$ cat src/rtl/noc_pkg.sv
// noc_pkg: shared types and flit helpers for the NoC crossbar blocks.
package noc_pkg;

    typedef enum logic {IDLE, REQ} in_port_state_t;

    function automatic int dest_w(input int ports);
        return (ports > 1) ? $clog2(ports) : 1;
    endfunction

    function automatic logic [31:0] get_dest(input logic [63:0] flit, input int lsb);
        return 32'(flit >> lsb);
    endfunction

endpackage

$ cat src/rtl/sync_fifo.sv
// sync_fifo: single-clock FIFO; full/empty come from a count register, pointers wrap naturally.
module sync_fifo #(
    parameter int WIDTH = 8,
    parameter int DEPTH = 4
) (
    input  logic                       clk,
    input  logic                       rst,
    input  logic                       push_i,
    input  logic                       pop_i,
    input  logic [WIDTH-1:0]           wdata_i,
    output logic [WIDTH-1:0]           rdata_o,
    output logic                       full_o,
    output logic                       empty_o,
    output logic [$clog2(DEPTH+1)-1:0] count_o
);
    localparam int AW = $clog2(DEPTH);
    localparam int CW = $clog2(DEPTH+1);

    logic [WIDTH-1:0] mem_q [DEPTH];
    logic [AW-1:0]    wr_q, wr_d, rd_q, rd_d;
    logic [CW-1:0]    cnt_q, cnt_d;
    logic             do_push, do_pop;

    assign full_o  = cnt_q == CW'(DEPTH);
    assign empty_o = cnt_q == '0;
    assign do_push = push_i & ~full_o;
    assign do_pop  = pop_i & ~empty_o;
    assign rdata_o = mem_q[rd_q];
    assign count_o = cnt_q;

    always_comb begin
        wr_d  = do_push ? wr_q + AW'(1) : wr_q;
        rd_d  = do_pop ? rd_q + AW'(1) : rd_q;
        cnt_d = cnt_q + CW'(do_push) - CW'(do_pop);
    end

    always_ff @(posedge clk or posedge rst) begin
        if (rst) begin
            wr_q  <= '0;
            rd_q  <= '0;
            cnt_q <= '0;
        end else begin
            wr_q  <= wr_d;
            rd_q  <= rd_d;
            cnt_q <= cnt_d;
        end
    end

    always_ff @(posedge clk) begin
        if (do_push) mem_q[wr_q] <= wdata_i;
    end

endmodule

$ cat src/rtl/xbar_in_port.sv
// xbar_in_port: crossbar input requester; head register with FIFO bypass/prefetch,
// request FSM and starvation counter.
module xbar_in_port
    import noc_pkg::*;
#(
    parameter int PORTS       = 2,
    parameter int WIDTH       = 8,
    parameter int DEPTH       = 4,
    parameter int DEST_LSB    = 7,
    parameter int STALL_LIMIT = 15
) (
    input  logic                       clk,
    input  logic                       rst,
    input  logic [WIDTH-1:0]           in_data,
    input  logic                       in_valid,
    output logic                       in_bp_o,
    output logic [WIDTH-1:0]           xbar_data_o,
    output logic [dest_w(PORTS)-1:0]   xbar_dest_o,
    output logic                       xbar_dest_en_o,
    input  logic                       xbar_ack_i,
    input  logic                       xbar_bp_i,
    output logic [$clog2(DEPTH+2)-1:0] count_o,
    output logic                       stall_o
);
    localparam int DW  = dest_w(PORTS);
    localparam int FCW = $clog2(DEPTH+1);
    localparam int CW  = $clog2(DEPTH+2);
    localparam int SW  = $clog2(STALL_LIMIT+1);

    in_port_state_t   state_q, state_d;
    logic [WIDTH-1:0] head_q, head_d, fifo_rdata;
    logic [SW-1:0]    stall_cnt_q, stall_cnt_d;
    logic             stall_q, stall_d;
    logic             fifo_push, fifo_pop, fifo_full, fifo_empty;
    logic [FCW-1:0]   fifo_cnt;
    logic             push, xfer;

    assign push = in_valid & ~fifo_full;
    assign xfer = (state_q == REQ) & xbar_ack_i & ~xbar_bp_i;

    sync_fifo #(.WIDTH(WIDTH), .DEPTH(DEPTH)) u_fifo (
        .clk     (clk),
        .rst     (rst),
        .push_i  (fifo_push),
        .pop_i   (fifo_pop),
        .wdata_i (in_data),
        .rdata_o (fifo_rdata),
        .full_o  (fifo_full),
        .empty_o (fifo_empty),
        .count_o (fifo_cnt)
    );

    always_comb begin
        state_d   = state_q;
        head_d    = head_q;
        fifo_push = 1'b0;
        fifo_pop  = 1'b0;
        if (state_q == IDLE) begin
            head_d  = push ? in_data : head_q;
            state_d = push ? REQ : IDLE;
        end else if (xfer) begin
            // Prefetch from the FIFO first so order holds; bypass only when it is empty.
            fifo_pop  = ~fifo_empty;
            fifo_push = push & ~fifo_empty;
            head_d    = ~fifo_empty ? fifo_rdata : (push ? in_data : head_q);
            state_d   = (~fifo_empty | push) ? REQ : IDLE;
        end else begin
            fifo_push = push;
        end
        stall_cnt_d = (state_q == REQ && !xfer)
                    ? ((stall_cnt_q == SW'(STALL_LIMIT)) ? stall_cnt_q : stall_cnt_q + SW'(1))
                    : '0;
        stall_d     = stall_cnt_d >= SW'(STALL_LIMIT);
    end

    always_ff @(posedge clk or posedge rst) begin
        if (rst) begin
            state_q     <= IDLE;
            head_q      <= '0;
            stall_cnt_q <= '0;
            stall_q     <= 1'b0;
        end else begin
            state_q     <= state_d;
            head_q      <= head_d;
            stall_cnt_q <= stall_cnt_d;
            stall_q     <= stall_d;
        end
    end

    assign in_bp_o        = fifo_full;
    assign xbar_dest_en_o = state_q == REQ;
    assign xbar_data_o    = head_q;
    assign xbar_dest_o    = DW'(get_dest(64'(head_q), DEST_LSB));
    assign count_o        = CW'(fifo_cnt) + CW'(state_q == REQ);
    assign stall_o        = stall_q;

endmodule

$ cat config.mk
export PLATFORM = ihp-sg13g2
export DESIGN_NAME = xbar_in_port
export DESIGN_NICKNAME = d
export VERILOG_FILES = /design/src/rtl/noc_pkg.sv /design/src/rtl/sync_fifo.sv /design/src/rtl/xbar_in_port.sv
export SDC_FILE = /design/constraint.sdc
export NUM_CORES = 1
export LEC_CHECK = 0
export BUFFER_PORTS_ARGS = -buffer_cell sg13g2_buf_2
export CAP_MARGIN = 5
export CORE_ASPECT_RATIO = 1.1
export CORE_UTILIZATION = 23
export CTS_CLUSTER_DIAMETER = 200
export DETAILED_ROUTE_END_ITERATION = 8
export PLACE_DENSITY = 0.39
export RECOVER_POWER = 50
export SYNTH_ARGS = -nofsm -noshare
export SYNTH_HDL_FRONTEND = slang
export SYNTH_SLANG_ARGS = --single-unit
$ cat constraint.sdc
create_clock -name clk -period 2 [get_ports clk]
set_clock_uncertainty 0.05 [all_clocks]
set_input_delay 0.4 -clock clk [delete_from_list [all_inputs] [get_ports clk]]
set_output_delay 0.4 -clock clk [all_outputs]
set_load 0.02 [all_outputs]
$ cat ihp-sg13g2_excerpts/config.mk
# Excerpt of ihp-sg13g2/config.mk
# The design's config.mk overrides what is set with ?=.
export DONT_USE_CELLS += \
sg13g2_lgcp_1 \
sg13g2_sighold \
sg13g2_slgcp_1 \
sg13g2_dfrbp_2
export IO_PLACER_V ?= Metal2
export IO_PLACER_H ?= Metal3
export CORE_MARGIN ?= 17.5
export PLACE_DENSITY ?= 0.65
export MIN_ROUTING_LAYER    ?= Metal2
export MAX_ROUTING_LAYER    ?= Metal5
$ cat ihp-sg13g2_excerpts/tech.lef
# Excerpt of ihp-sg13g2/lef/sg13g2_tech.lef
LAYER Metal1
  TYPE ROUTING ;
  DIRECTION HORIZONTAL ;
  PITCH 0.42 ;
  WIDTH 0.16 ;
END Metal1
LAYER Metal2
  TYPE ROUTING ;
  DIRECTION VERTICAL ;
  PITCH 0.48 ;
  WIDTH 0.20 ;
END Metal2
LAYER Metal3
  TYPE ROUTING ;
  DIRECTION HORIZONTAL ;
  PITCH 0.42 ;
  WIDTH 0.20 ;
END Metal3
LAYER Metal4
  TYPE ROUTING ;
  DIRECTION VERTICAL ;
  PITCH 0.48 ;
  WIDTH 0.20 ;
END Metal4
LAYER Metal5
  TYPE ROUTING ;
  DIRECTION HORIZONTAL ;
  PITCH 0.42 ;
  WIDTH 0.20 ;
END Metal5
# Excerpt of ihp-sg13g2/lef/sg13g2_stdcell.lef
SITE CoreSite
  CLASS CORE ;
  SIZE 0.48 BY 3.78 ;
END CoreSite
$ cat ihp-sg13g2_excerpts/setRC.tcl
# Excerpt of ihp-sg13g2/setRC.tcl
# kohm/um and pF/um, for estimates until the routed wires are extracted.
set_layer_rc -layer Metal2 -resistance 2.53519E-03 -capacitance 1.69121E-04
set_layer_rc -layer Metal3 -resistance 1.54329E-03 -capacitance 1.82832E-04
set_layer_rc -layer Metal4 -resistance 6.31424E-04 -capacitance 1.66454E-04
set_layer_rc -layer Metal5 -resistance 6.84051E-04 -capacitance 8.57431E-05
set_wire_rc -signal -resistance 2.07259E-03 -capacitance 1.73072E-04
set_wire_rc -clock -resistance 2.48603E-03 -capacitance 1.44812E-04
$ cat ihp-sg13g2_excerpts/cells.lib
/* Parts of the Liberty data used for synthesis and timing (excerpt, values as in the source). It
   holds, for a selection of cell families, the type with the most total area after synthesis of the
   first run. It also covers part of the worst setup path after synthesis of the first run. Some of
   that path's arcs have their delay table, with only the index points near the path's slews and
   loads. Where several tables fit an arc's edges, the slowest sets its delay; tables that set no
   delay on this path are left out. Further tables are examples, with their first few index points
   only. Everything else is left out. */
/* ihp-sg13g2/lib/sg13g2_stdcell_typ_1p20V_25C.lib */
library (sg13g2_stdcell_typ_1p20V_25C) {
  delay_model : table_lookup;
  capacitive_load_unit (1,pf);
  leakage_power_unit : "1pW";
  time_unit : "1ns";
  voltage_unit : "1V";
  nom_temperature : 25;
  nom_voltage : 1.2;
  operating_conditions (sg13g2_stdcell_typ_1p20V_25C) {
    process : 1;
    temperature : 25;
    voltage : 1.2;
  }
  lu_table_template (TIMING_DELAY_7x7ds1) {
    variable_1 : input_net_transition;
    variable_2 : total_output_net_capacitance;
  }
  power_lut_template (passive_POWER_7x1ds1) {
    variable_1 : input_transition_time;
  }
  cell (sg13g2_dfrbpq_1) {
    area : 48.9888;
    cell_leakage_power : 510.516;
    pin (Q) {
      direction : "output";
      function : "IQ";
    }
    pin (CLK) {
      direction : "input";
      capacitance : 0.00276968;
      internal_power () {
        rise_power (passive_POWER_7x1ds1) {
          index_1 ("0.0186, 0.0966, 0.174");
          values ( \
            "0.0110468, 0.0106605, 0.0106869" \
          );
        }
      }
    }
    pin (D) {
      direction : "input";
      capacitance : 0.00141962;
    }
    pin (RESET_B) {
      direction : "input";
      capacitance : 0.00508666;
    }
    ff (IQ,IQN) {
      clear : "RESET_B'";
      clocked_on : "CLK";
      next_state : "D";
    }
  }
  cell (sg13g2_mux2_1) {
    area : 18.144;
    cell_leakage_power : 246.339;
    pin (X) {
      direction : "output";
      function : "(!S*A0)+(S*A1)";
      timing () {
        related_pin : "S";
        timing_sense : negative_unate;
        timing_type : combinational;
        when : "(A0 * !A1)";
        cell_rise (TIMING_DELAY_7x7ds1) {
          index_1 ("0.0186, 0.0966");
          index_2 ("0.001, 0.0234, 0.039");
          values ( \
            "0.115562, 0.184804, 0.228487", \
            "0.148863, 0.218209, 0.261906" \
          );
        }
      }
    }
    pin (A0) {
      direction : "input";
      capacitance : 0.00278055;
    }
    pin (A1) {
      direction : "input";
      capacitance : 0.00288461;
    }
    pin (S) {
      direction : "input";
      capacitance : 0.00505031;
    }
  }
  cell (sg13g2_nand3_1) {
    area : 9.072;
    cell_leakage_power : 87.1848;
    pin (Y) {
      direction : "output";
      function : "!(A*B*C)";
    }
    pin (A) {
      direction : "input";
      capacitance : 0.00287977;
    }
    pin (B) {
      direction : "input";
      capacitance : 0.00300949;
    }
    pin (C) {
      direction : "input";
      capacitance : 0.00297917;
    }
  }
  cell (sg13g2_nand4_1) {
    area : 10.8864;
    pin (Y) {
      direction : "output";
      function : "!(A*B*C*D)";
      timing () {
        related_pin : "D";
        timing_sense : negative_unate;
        timing_type : combinational;
        cell_fall (TIMING_DELAY_7x7ds1) {
          index_1 ("0.174, 0.3294, 0.6408");
          index_2 ("0.001, 0.0234");
          values ( \
            "0.1265, 0.313436", \
            "0.15249, 0.354015", \
            "0.187634, 0.422377" \
          );
        }
      }
    }
    pin (A) {
      direction : "input";
      capacitance : 0.00287103;
    }
    pin (B) {
      direction : "input";
      capacitance : 0.00301034;
    }
    pin (C) {
      direction : "input";
      capacitance : 0.00302907;
    }
    pin (D) {
      direction : "input";
      capacitance : 0.00299934;
    }
  }
  cell (sg13g2_nor2b_2) {
    area : 12.7008;
    pin (Y) {
      direction : "output";
      function : "!(A+!B_N)";
      timing () {
        related_pin : "B_N";
        timing_sense : positive_unate;
        timing_type : combinational;
        cell_fall (TIMING_DELAY_7x7ds1) {
          index_1 ("0.0186, 0.0966");
          index_2 ("0.001, 0.0468");
          values ( \
            "0.0700496, 0.129777", \
            "0.10684, 0.167617" \
          );
        }
      }
    }
    pin (A) {
      direction : "input";
      capacitance : 0.00567165;
    }
    pin (B_N) {
      direction : "input";
      capacitance : 0.00268047;
    }
  }
  cell (sg13g2_o21ai_1) {
    area : 9.072;
    cell_leakage_power : 126.64;
    pin (Y) {
      direction : "output";
      function : "!((A1+A2)*B1)";
      timing () {
        related_pin : "A2";
        timing_sense : negative_unate;
        timing_type : combinational;
        cell_rise (TIMING_DELAY_7x7ds1) {
          index_1 ("0.0186, 0.0966");
          index_2 ("0.001, 0.0234");
          values ( \
            "0.0584838, 0.216364", \
            "0.0878974, 0.251992" \
          );
        }
      }
    }
    pin (A1) {
      direction : "input";
      capacitance : 0.00337155;
    }
    pin (A2) {
      direction : "input";
      capacitance : 0.0033406;
    }
    pin (B1) {
      direction : "input";
      capacitance : 0.00320963;
    }
  }
}
; Use of the excerpt's cells after synthesis of the first run
[synth_cell_usage]
columns = cell, n, total_area_um2
row1 = dfrbpq_1, 53, 2596.4
row2 = mux2_1, 34, 616.9
row3 = nand3_1, 21, 190.5
row4 = o21ai_1, 15, 136.1
row5 = nand4_1, 5, 54.4
row6 = nor2b_2, 1, 12.7
row7 = types not in the excerpt (23), 87, 1034.2
row8 = all cells, 216, 4641.2

; Cell delays on the worst setup path before layout of the first run
; No wires, ideal clock.
[synth_path_start]
kind = input-to-reg
port_arrival_ns = 0.4000
[synth_path_arcs]
columns = cell, arc, edge_in_out, in_slew_ns, fanout, load_cap_pF, cell_delay_ns, out_arrival_ns
row1 = nor2b_2, B_N -> Y, fall -> fall, 0.0000, 5, 0.0150, 0.0795, 0.4795
row2 = o21ai_1, A2 -> Y, fall -> rise, 0.0404, 6, 0.0187, 0.1927, 0.6722
row3 = nand4_1, D -> Y, rise -> fall, 0.2174, 1, 0.0036, 0.1555, 0.8276
row4 = buf_4, A -> X, fall -> fall, 0.0891, 8, 0.0400, 0.1237, 0.9513
row5 = mux2_1, S -> X, fall -> rise, 0.0465, 1, 0.0014, 0.1288, 1.0800
[synth_capture]
arrival_ns = 1.0800
required_time_ns = 1.8322
slack_ns = 0.7521

==> results of run 1 <==
worst max-delay path by stage:
stage / end / slack [ps] / depth (start not counted)
6_report: u_fifo.mem_q[3][6]$_DFFE_PP_ / 450 / 5
3_3_place_gp: u_fifo.mem_q[3][6]$_DFFE_PP_ / 250 / 5
3_5_place_dp: u_fifo.mem_q[3][7]$_DFFE_PP_ / 220 / 5
2_1_floorplan: u_fifo.mem_q[3][0]$_DFFE_PP_ / 750 / 5
5_1_grt: u_fifo.mem_q[3][6]$_DFFE_PP_ / 320 / 5
4_1_cts: u_fifo.mem_q[3][6]$_DFFE_PP_ / 400 / 5
layer usage:
metal   vias up  part of all wire [%]  global-route usage [%]  routed length, um
Metal1      946                     -                       -                  -
Metal2      791                    53                    9.36               4530
Metal3        6                    47                    6.72               4060
Metal4        0                  0.27                       0                 23
Metal5        -                     0                       0                  0
logic make-up after synthesis:
group | after synthesis
simple gates | 62
flops | 53
mux | 42
compound gates | 26
buf+inv | 24
xor+xnor | 8
other cells | 1
power breakdown:
| group | total [mW] | switching (mW) | internal, mW |
|---|---|---|---|
| Combinational | 1.14 | 0.496 | 0.646 |
| Sequential | 2.36 | 0.236 | 2.13 |
| Clock | 0.595 | 0.258 | 0.336 |
| Total | 4.10 | 0.990 | 3.11 |
Yosys cell counts (2+ instances only):
library cell  number
nand2_1           15
dfrbpq_1          53
nand4_1            5
a21oi_1            9
xor2_1             2
or2_1              2
nor3_1             4
mux2_1            34
o21ai_1           15
xnor2_1            6
mux4_1             8
nor2_1             5
nand2b_1           2
buf_2              5
inv_1              9
buf_1              6
buf_4              4
nand3_1           21
cell type report:
type	instances	area [sq um]	area share, %
clock buffers	9	212	3.99
clock inverters	3	16.3	0.307
inverters	9	49.0	0.920
multi-input cells	138	1830	34.4
flip-flops and latches	53	2600	48.7
tie cells	32	232	4.36
repair buffers	50	390	7.32
sequential cells by signal, summed over array words and instances (netlist names):
register	flops
stall_cnt_q	4
stall_o	1
u_fifo.count_o	3
u_fifo.mem_q	32
u_fifo.rd_q	2
u_fifo.wr_q	2
xbar_data_o	8
xbar_dest_en_o	1
through the flow:
step / setup slack, ps / area [sq um]
floorplan: 752 / 4870
global route: 321 / 5330
finish: 449 / 5330
detailed placement: 217 / 5130
global placement: 253 / 5130
CTS: 399 / 5360
==> reports/qor.txt, run 1 <==
Status: finished, final reports clean
Hold path start: u_fifo.wr_q[1]$_DFFE_PP0P_
Via count: 1743
Post-synthesis mux area share: 19.9%
Row cnt: 39
Initial cell density of the core: 23.3%
Area growth syn-to-layout: 14.8%
Total power: 4.10 mW
Worst Path Arrival: 1560 ps
DRT iter0 DRCs: 45
XOR/XNOR Fraction of Synth Area: 2.50%
Worst hold slack: 266 ps
RR Endpoint: u_fifo.rd_q[0]$_DFFE_PP0P_
Crit path buf inv count: 1
Via density: 5.93
Share of post-route cells with drive strength above 1: 8.50%
H-tree depth: 3
CP Capture Type: flip-flop
Cell area power density: 770 nW/um^2
Simple-gate portion of the synthesized area: 12.0%
Clock transition at path regs: 30 ps
Syn avg cell area: 21.5 sq um
Compound-gate portion of the synthesized area: 5.28%
Number of antenna diodes: 0
CTS Sinks: 53
Yosys top cell by area: dfrbpq_1
Crit-path leading delay family: simple AND/OR/NAND/NOR gates
Worst Max-Slew Pin Slew: 730 ps
Most common flop cell mapped by yosys: dfrbpq_1
Unrepaired setup endpoints after global routing: false
TAP cells: 0
Max-slew violations: 0
Post-route ant nets: 0
Routed WL: 8.62 mm
Core ar.: 19900 sq um
Period utilization: 77.5%
GPL Wtd Cong: 0.453
CTS Buffer Depth: 2
Worst Hold Class: flip-flop to flip-flop
Commonest non-fill, non-tap cells in the layout: dfrbpq_1, buf_1, mux2_1, tiehi, nand3_1
Total count of hold-check failures in the final report: 0
Resize count post-CTS: 0
Worst hold stages: 1
Nets@finish: 306
Netlist cell types: 29
Cell Count, Final, Fillers Out: 294
Max-slew headroom: 70.9%
Largest net degree at the start of global routing: 9
Hold-fix buffers, CTS: 0
Commonest non-fill, non-tap cell in the layout: dfrbpq_1
Synthesized flop and latch total: 53
CTS tree: built
Detailed Routing Iterations Pass 1: 4
CP Max Fanout: 8
Max-cap viol count: 0
GRT Total Usage: 3.96%
Top cells by area, synth: dfrbpq_1, mux2_1, mux4_1, nand3_1, o21ai_1
WL per Instance: 29.3 um
Die H: 184 um
Dpl hpwl: 6.40 mm
Placed cells: 282
Die extent in x: 170 um
Worst hold endpoint: u_fifo.wr_q[1]$_DFFE_PP0P_
CP startpoint kind: primary input
Req. time, crit path: 2010 ps
Final setup violation count: 0
Seq/Total Area, Yosys: 55.9%
Pleak: 925 nW
Fillers: 1390
I/O Buffers: 27
Synthesized instance count: 216
Full die area: 31400 sq um
Vias in the first global route: 1891
Slowest CP cell: nand4_1
Tmin final: 1550 ps
Max-fanout violation count: 0
End-of-flow core utilization: 26.8%
Largest family of logic cells by synthesized area: multiplexers
Initial antenna violation count: 0
Mapped Area: 4640 sq um
Setup Crit Path Kind: primary input to flip-flop
Setup Buffers After CTS: 0
DRC: 0
R2R setup slack: 500 ps
First-pass GRT wire length: 13.2 mm
R2R Path Start: u_fifo.count_o[1]$_DFF_PP0_
I/O pins: 28
Largest stage delay on the critical path: 630 ps
Worst skew pair latency: 170 ps
Global route overflow: 0
Worst reg2reg path depth: 5
TritonCTS Buffers: 9
Worst Setup SP: xbar_ack_i
Root buf cell: buf_8
FMAX: 645 MHz
Yosys Warn Count: 1
Crit path cell chain: buf_2 -> nor2b_1 -> o21ai_1 -> nand4_1 -> mux2_1
Top cell type's share of synthesized area: 55.9%
Peak VDD IR: 6730 uV
Setup TNS: 0 ps
Note: power is estimated with default switching activity, not from simulation.
==> inputs of run 2 (changes only) <==
- PLACE_DENSITY: 0.39 -> 0.41
- clock period: 2 -> 1.35 ns (I/O delays scaled with it)
==> reports/qor.txt, run 2 (synthesized netlist as in run 1, its figures left out) <==
Peak VDD IR: 3500 uV (was 6730 uV)
Register with the most flip-flops: u_fifo.mem_q (unchanged)
I/O pins: 28 (unchanged)
Reg area: 2600 sq um (unchanged)
Slowest CP cell: dfrbpq_1 (was nand4_1)
Pleak: 928 nW (was 925 nW)
I/O Buffers: 27 (unchanged)
Commonest non-fill, non-tap cell in the layout: dfrbpq_1 (unchanged)
Initial cell density of the core: 23.3% (unchanged)
FMAX: 800 MHz
Total count of hold-check failures in the final report: 0 (unchanged)
Core ar.: 19900 sq um (unchanged)
Largest stage delay on the critical path: 250 ps (was 630 ps)
Worst skew pair latency: 180 ps (was 170 ps)
CP startpoint kind: flip-flop (was primary input)
Post-layout instance area: 5390 sq um (was 5330 sq um)
Placed cells: 281 (was 282)
Root buf cell: buf_8 (unchanged)
CTS Buffer Depth: 2 (unchanged)
Die H: 184 um (unchanged)
CP Capture Type: output pin (was flip-flop)
Worst hold slack: 265 ps (was 266 ps)
Switching Share: 24.3% (was 24.1%)
TritonCTS Buffers: 9 (unchanged)
Period utilization: 92.6%
Fillers: 1360 (was 1390)
Die extent in x: 170 um (unchanged)
Global route overflow: 0 (unchanged)
Internal: 4.66 mW (was 3.11 mW)
Clock power frac: 14.5% (about the same)
DRT iter0 DRCs: 45 (unchanged)
CTS Sinks: 53 (unchanged)
Area of placed instances: 5200 sq um (was 5130 sq um)
H-tree depth: 3 (unchanged)
WL per Instance: 29.0 um (was 29.3 um)
Final WS setup: 100 ps (was 449 ps)
Nets@finish: 305 (was 306)
Unrepaired setup endpoints after global routing: false (unchanged)
DRC: 0 (unchanged)
Worst Path Arrival: 930 ps (was 1560 ps)
Setup TNS: 0 ps (unchanged)
Pre-CTS setup slack: 66.5 ps (was 217 ps)
Area growth syn-to-layout: 16.2% (was 14.8%)
Status: finished, final reports clean (unchanged)
Row cnt: 39 (unchanged)
Req. time, crit path: 1030 ps (was 2010 ps)
Crit path cell chain: buf_1 -> nand3_1 -> xnor2_1 -> buf_2 (was buf_2 -> nor2b_1 -> o21ai_1 -> nand4_1 -> mux2_1)
Initial antenna violation count: 0 (unchanged)
Clock transition at path regs: 30 ps (about the same)
Max-slew violations: 0 (unchanged)
Number of antenna diodes: 0 (unchanged)
Max-cap viol count: 0 (unchanged)
GRT Total Usage: 3.90% (was 3.96%)
GPL Wtd Cong: 0.463 (was 0.453)
Setup Crit Path Kind: flip-flop to output pin (was primary input to flip-flop)
Post-route ant nets: 0 (unchanged)
Share of post-route cells with drive strength above 1: 12.3% (was 8.50%)
Via count: 1703 (was 1743)
Largest register FFs: 32 (unchanged)
Cell area power density: 1140 nW/um^2 (was 770 nW/um^2)
Vias in the first global route: 1916 (was 1891)
Full die area: 31400 sq um (unchanged)
WL Metal4: 18 um (was 23 um)
Reg power frac: 56.6% (was 57.6%)
CTS tree: built (unchanged)
Switching pwr: 1.49 mW (was 0.990 mW)
Via density: 5.81 (was 5.93)
Metal3 wire len: 3.89 mm (was 4.06 mm)
Final setup violation count: 0 (unchanged)
Tmin final: 1250 ps
Resize count post-CTS: 0 (unchanged)
First-pass GRT wire length: 13.1 mm (was 13.2 mm)
Max-fanout violation count: 0 (unchanged)
Hold-fix buffers, CTS: 0 (unchanged)
CP Max Fanout: 7 (was 8)
TAP cells: 0 (unchanged)
Worst Max-Slew Pin Slew: 471 ps (was 730 ps)
Cell Count, Final, Fillers Out: 293 (was 294)
Setup Buffers After CTS: 0 (unchanged)
Routed Metal2 length: 4.58 mm (was 4.53 mm)
Dpl hpwl: 6.23 mm (was 6.40 mm)
Multi-input gate area: 1830 sq um (about the same)
Largest net degree at the start of global routing: 9 (unchanged)
Comb power frac: 28.9% (was 27.9%)
Max-slew headroom: 81.2% (was 70.9%)
Routed WL: 8.49 mm (was 8.62 mm)
Worst Hold Class: primary input to flip-flop (was flip-flop to flip-flop)
Detailed Routing Iterations Pass 1: 4 (unchanged)
Commonest non-fill, non-tap cells in the layout: dfrbpq_1, mux2_1, tiehi, buf_1, nand3_1 (was dfrbpq_1, buf_1, mux2_1, tiehi, nand3_1)
==> run 2: cell types whose count changed in the layout (fill, tap and decap cells not counted), sizes merged <==
cell	delta
buf	-1
==> run 2: worst max-delay path, delay by kind of cell, from the launching register on <==
family	cells	cell delay, ps
xor+xnor	1	120
flops	1	250
buf+inv	2	280
simple gates	1	100
==> run 2: metal layers <==
metal / track usage, % / part of all wire [%]
Metal5: 0 / 0
Metal4: 0 / 0.21
Metal3: 6.62 / 46
Metal2: 9.21 / 54
==> run 2: final timing paths <==
check                                              from                            to  slack, ps  cells past startpoint
min                                          in_data[4]    xbar_data_o[4]$_DFFE_PP0P_        260                      3
max in group asynchronous                           rst      stall_cnt_q[0]$_DFF_PP0_        510                      3
min reg2reg                u_fifo.mem_q[0][1]$_DFFE_PP_  u_fifo.mem_q[0][1]$_DFFE_PP_        270                      1
max                         u_fifo.count_o[0]$_DFF_PP0_                    count_o[2]        100                      4
min in group asynchronous                           rst   u_fifo.count_o[2]$_DFF_PP0_        400                      2
max reg2reg                 u_fifo.count_o[1]$_DFF_PP0_    u_fifo.rd_q[0]$_DFFE_PP0P_        170                      4
==> run 2: final cells by class <==
class                      count  area share, %
timing repair buffer          49           8.38
tie                           32           4.31
clock inverter                 3          0.303
sequential                    53           48.1
inverter                       9          0.908
multi-input combinational    138           34.0
clock buffer                   9           3.94
==> run 2: metrics by stage <==
step                power [mW]  utilization [%]
floorplan                 4.79                -
global placement          5.35             26.1
detailed placement        5.36             26.1
CTS                       6.26             27.3
global route              6.50             27.1
finish                    6.16             27.1
==> run 2: power groups by stage <==
stage	sequential (mW)	clock [mW]	combinational [mW]
2_1_floorplan	3.42	0	1.37
3_3_place_gp	3.53	0	1.82
3_5_place_dp	3.52	0	1.83
4_1_cts	3.50	0.915	1.85
5_1_grt	3.56	0.973	1.96
6_report	3.49	0.891	1.78
==> inputs of run 3 (changes only) <==
- ABC_AREA: unset -> 1
==> reports/qor.txt, run 3 <==
Post-route ant nets: 0 (unchanged)
Global route overflow: 0 (unchanged)
CTS Buffer Depth: 2 (unchanged)
Slowest CP cell: dfrbpq_1 (unchanged)
Initial antenna violation count: 0 (unchanged)
FMAX: 821 MHz (was 800 MHz)
Full die area: 31200 sq um (was 31400 sq um)
Internal: 4.27 mW (was 4.66 mW)
Max-slew violations: 0 (unchanged)
Worst Hold Class: flip-flop to flip-flop (was primary input to flip-flop)
Tmin final: 1220 ps (was 1250 ps)
Switching pwr: 1.72 mW (was 1.49 mW)
Top cells by area, synth: dfrbpq_1, o21ai_1, nand2_1, inv_1, a21oi_1 (was dfrbpq_1, mux2_1, mux4_1, nand3_1, o21ai_1)
Die H: 183 um (was 184 um)
Most common flop cell mapped by yosys: dfrbpq_1 (unchanged)
Initial cell density of the core: 23.9% (was 23.3%)
Reg power frac: 55.8% (was 56.6%)
Worst hold slack: 238 ps (was 265 ps)
Top cells by count, synth: o21ai_1, dfrbpq_1, nand2_1 (was dfrbpq_1, mux2_1, nand3_1)
Largest register FFs: 32 (unchanged)
Final WS setup: 133 ps (was 100 ps)
Max-fanout violation count: 0 (unchanged)
CTS tree: built (unchanged)
Metal3 wire len: 3.67 mm (was 3.89 mm)
Seq/Total Area, Yosys: 56.4% (was 55.9%)
Worst Max-Slew Pin Slew: 208 ps (was 471 ps)
Number of antenna diodes: 0 (unchanged)
Reg area: 2600 sq um (unchanged)
Nets@finish: 395 (was 305)
Max-cap viol count: 0 (unchanged)
Row cnt: 38 (was 39)
Switching Share: 28.7% (was 24.3%)
GPL Wtd Cong: 0.437 (was 0.463)
Peak VDD IR: 13900 uV (was 3500 uV)
Hold-fix buffers, CTS: 0 (unchanged)
Clock transition at path regs: 30 ps (about the same)
Register with the most flip-flops: u_fifo.mem_q (unchanged)
Routed WL: 8.62 mm (was 8.49 mm)
DRC: 0 (unchanged)
Largest net degree at the start of global routing: 9 (unchanged)
Crit-path leading delay family: buffers and inverters (unchanged)
Vias in the first global route: 2106 (was 1916)
CTS Sinks: 53 (unchanged)
Crit path cell chain: buf_1 -> inv_1 -> nor2_1 -> xnor2_1 -> buf_2 (was buf_1 -> nand3_1 -> xnor2_1 -> buf_2)
I/O pins: 28 (unchanged)
Final setup violation count: 0 (unchanged)
Multi-input gate area: 1640 sq um (was 1830 sq um)
H-tree depth: 3 (unchanged)
WL per Instance: 22.5 um (was 29.0 um)
Synthesized instance count: 292 (was 216)
Mapped Area: 4610 sq um (was 4640 sq um)
Via count: 2035 (was 1703)
Area growth syn-to-layout: 17.8% (was 16.2%)
CP startpoint kind: flip-flop (unchanged)
Unrepaired setup endpoints after global routing: false (unchanged)
Worst skew pair latency: 180 ps (about the same)
Period utilization: 90.2% (was 92.6%)
Total power: 6.00 mW (was 6.16 mW)
DRT iter0 DRCs: 92 (was 45)
Req. time, crit path: 1030 ps (about the same)
Pleak: 880 nW (was 928 nW)
Crit path buf inv count: 3 (was 2)
WL Metal4: 55 um (was 18 um)
Top cell type's share of synthesized area: 56.4% (was 55.9%)
TAP cells: 0 (unchanged)
Clock power frac: 14.7% (was 14.5%)
Die extent in x: 170 um (about the same)
Setup TNS: 0 ps (unchanged)
Root buf cell: buf_8 (unchanged)
CP Capture Type: output pin (unchanged)
Largest stage delay on the critical path: 180 ps (was 250 ps)
Synthesized flop and latch total: 53 (unchanged)
Worst Path Arrival: 900 ps (was 930 ps)
Core ar.: 19300 sq um (was 19900 sq um)
Comb power frac: 29.5% (was 28.9%)
Setup Crit Path Kind: flip-flop to output pin (unchanged)
Dpl hpwl: 6.80 mm (was 6.23 mm)
Detailed Routing Iterations Pass 1: 4 (unchanged)
Pre-CTS setup slack: -42.7 ps (was 66.5 ps)
Routed Metal2 length: 4.89 mm (was 4.58 mm)
TritonCTS Buffers: 9 (unchanged)
Yosys Warn Count: 1 (unchanged)
Commonest non-fill, non-tap cell in the layout: o21ai_1 (was dfrbpq_1)
Syn avg cell area: 15.8 sq um (was 21.5 sq um)
Share of post-route cells with drive strength above 1: 11.2% (was 12.3%)
Max-slew headroom: 91.7% (was 81.2%)
Total count of hold-check failures in the final report: 0 (unchanged)
GRT Total Usage: 3.94% (was 3.90%)
First-pass GRT wire length: 13.5 mm (was 13.1 mm)
I/O Buffers: 27 (unchanged)
Yosys top cell by area: dfrbpq_1 (unchanged)
CP Max Fanout: 5 (was 7)
Fillers: 1360 (unchanged)
Via density: 5.31 (was 5.81)
Status: finished, final reports clean (unchanged)
Most common cell in the netlist: o21ai_1 (was dfrbpq_1)
Cell area power density: 1110 nW/um^2 (was 1140 nW/um^2)
Commonest non-fill, non-tap cells in the layout: o21ai_1, dfrbpq_1, nand2_1, inv_1, buf_1 (was dfrbpq_1, mux2_1, tiehi, buf_1, nand3_1)
Netlist cell types: 25 (was 29)
End-of-flow core utilization: 28.1% (was 27.1%)
## run 3: cell types whose count changed in the layout (fill, tap and decap cells not counted), sizes merged, moves of 8 or more
cell   change
buf       +13
mux4       -8
o21ai     +39
mux2      -33
nand3     -10
nor2       +9
inv       +32
nand2     +41
a21oi     +13
## run 3: cells by family (layout without fill, tap and decap cells)
kind of cell,after synthesis,count (layout),share of synthesized area (%)
compound gates,84,84,17.0
simple gates,89,89,15.4
other cells,1,32,0.158
mux,1,1,0.394
buf+inv,55,115,7.84
xor+xnor,9,9,2.84
flops,53,53,56.4
## run 3: worst min-delay path: stages (launching register included)
cell and delay (ps):
dfrbpq_1 180, nand2_1 40, o21ai_1 40
## run 3: metrics by stage
| stage | area [sq um] | std cells |
|---|---|---|
| 2_1_floorplan | 4830 | 323 |
| 3_3_place_gp | 5190 | 368 |
| 3_5_place_dp | 5190 | 368 |
| 4_1_cts | 5420 | 380 |
| 5_1_grt | 5430 | 383 |
| 6_report | 5430 | 383 |
## run 3: layout make-up
class                           instances  share of cell area [%]
Tie cell                               32                    4.28
Inverter                               41                    4.21
Multi-Input combinational cell        183                    30.3
Timing Repair Buffer                   62                    9.16
Sequential cell                        53                    47.9
Clock inverter                          3                   0.301
Clock buffer                            9                    3.91
## run 3: power groups by stage
stage	Clock (mW)	Combinational (mW)	Sequential (mW)
after floorplan	0	1.18	3.38
after global placement	0	1.81	3.37
after detailed placement	0	1.81	3.37
after CTS	0.917	1.82	3.36
after global routing	0.978	2.04	3.41
final	0.881	1.77	3.35
## run 3: timing repair
action | CTS | global route
resized for setup | 0 | 1
setup endpoints to repair | 0 | 13
setup buffers | 0 | 3
## run 3: routing by layer
metal	vias to the layer above	GRT usage, %	share of wire (%)
Metal1	1141	-	-
Metal2	885	10.3	57
Metal3	9	5.92	43
Metal4	0	0	0.64
Metal5	-	0	0
## run 3: worst paths after layout
check	start	to	slack, ps	depth (start not counted)
setup reg to reg	u_fifo.count_o[2]$_DFF_PP0_	u_fifo.mem_q[3][7]$_DFFE_PP_	140	9
max in group asynchronous	rst	xbar_data_o[3]$_DFFE_PP0P_	570	3
hold / removal	u_fifo.mem_q[2][5]$_DFFE_PP_	u_fifo.mem_q[2][5]$_DFFE_PP_	240	2
setup / recovery	u_fifo.count_o[1]$_DFF_PP0_	count_o[2]	130	5
min in group asynchronous	rst	xbar_data_o[7]$_DFFE_PP0P_	410	2
hold reg to reg	u_fifo.mem_q[2][5]$_DFFE_PP_	u_fifo.mem_q[2][5]$_DFFE_PP_	240	2
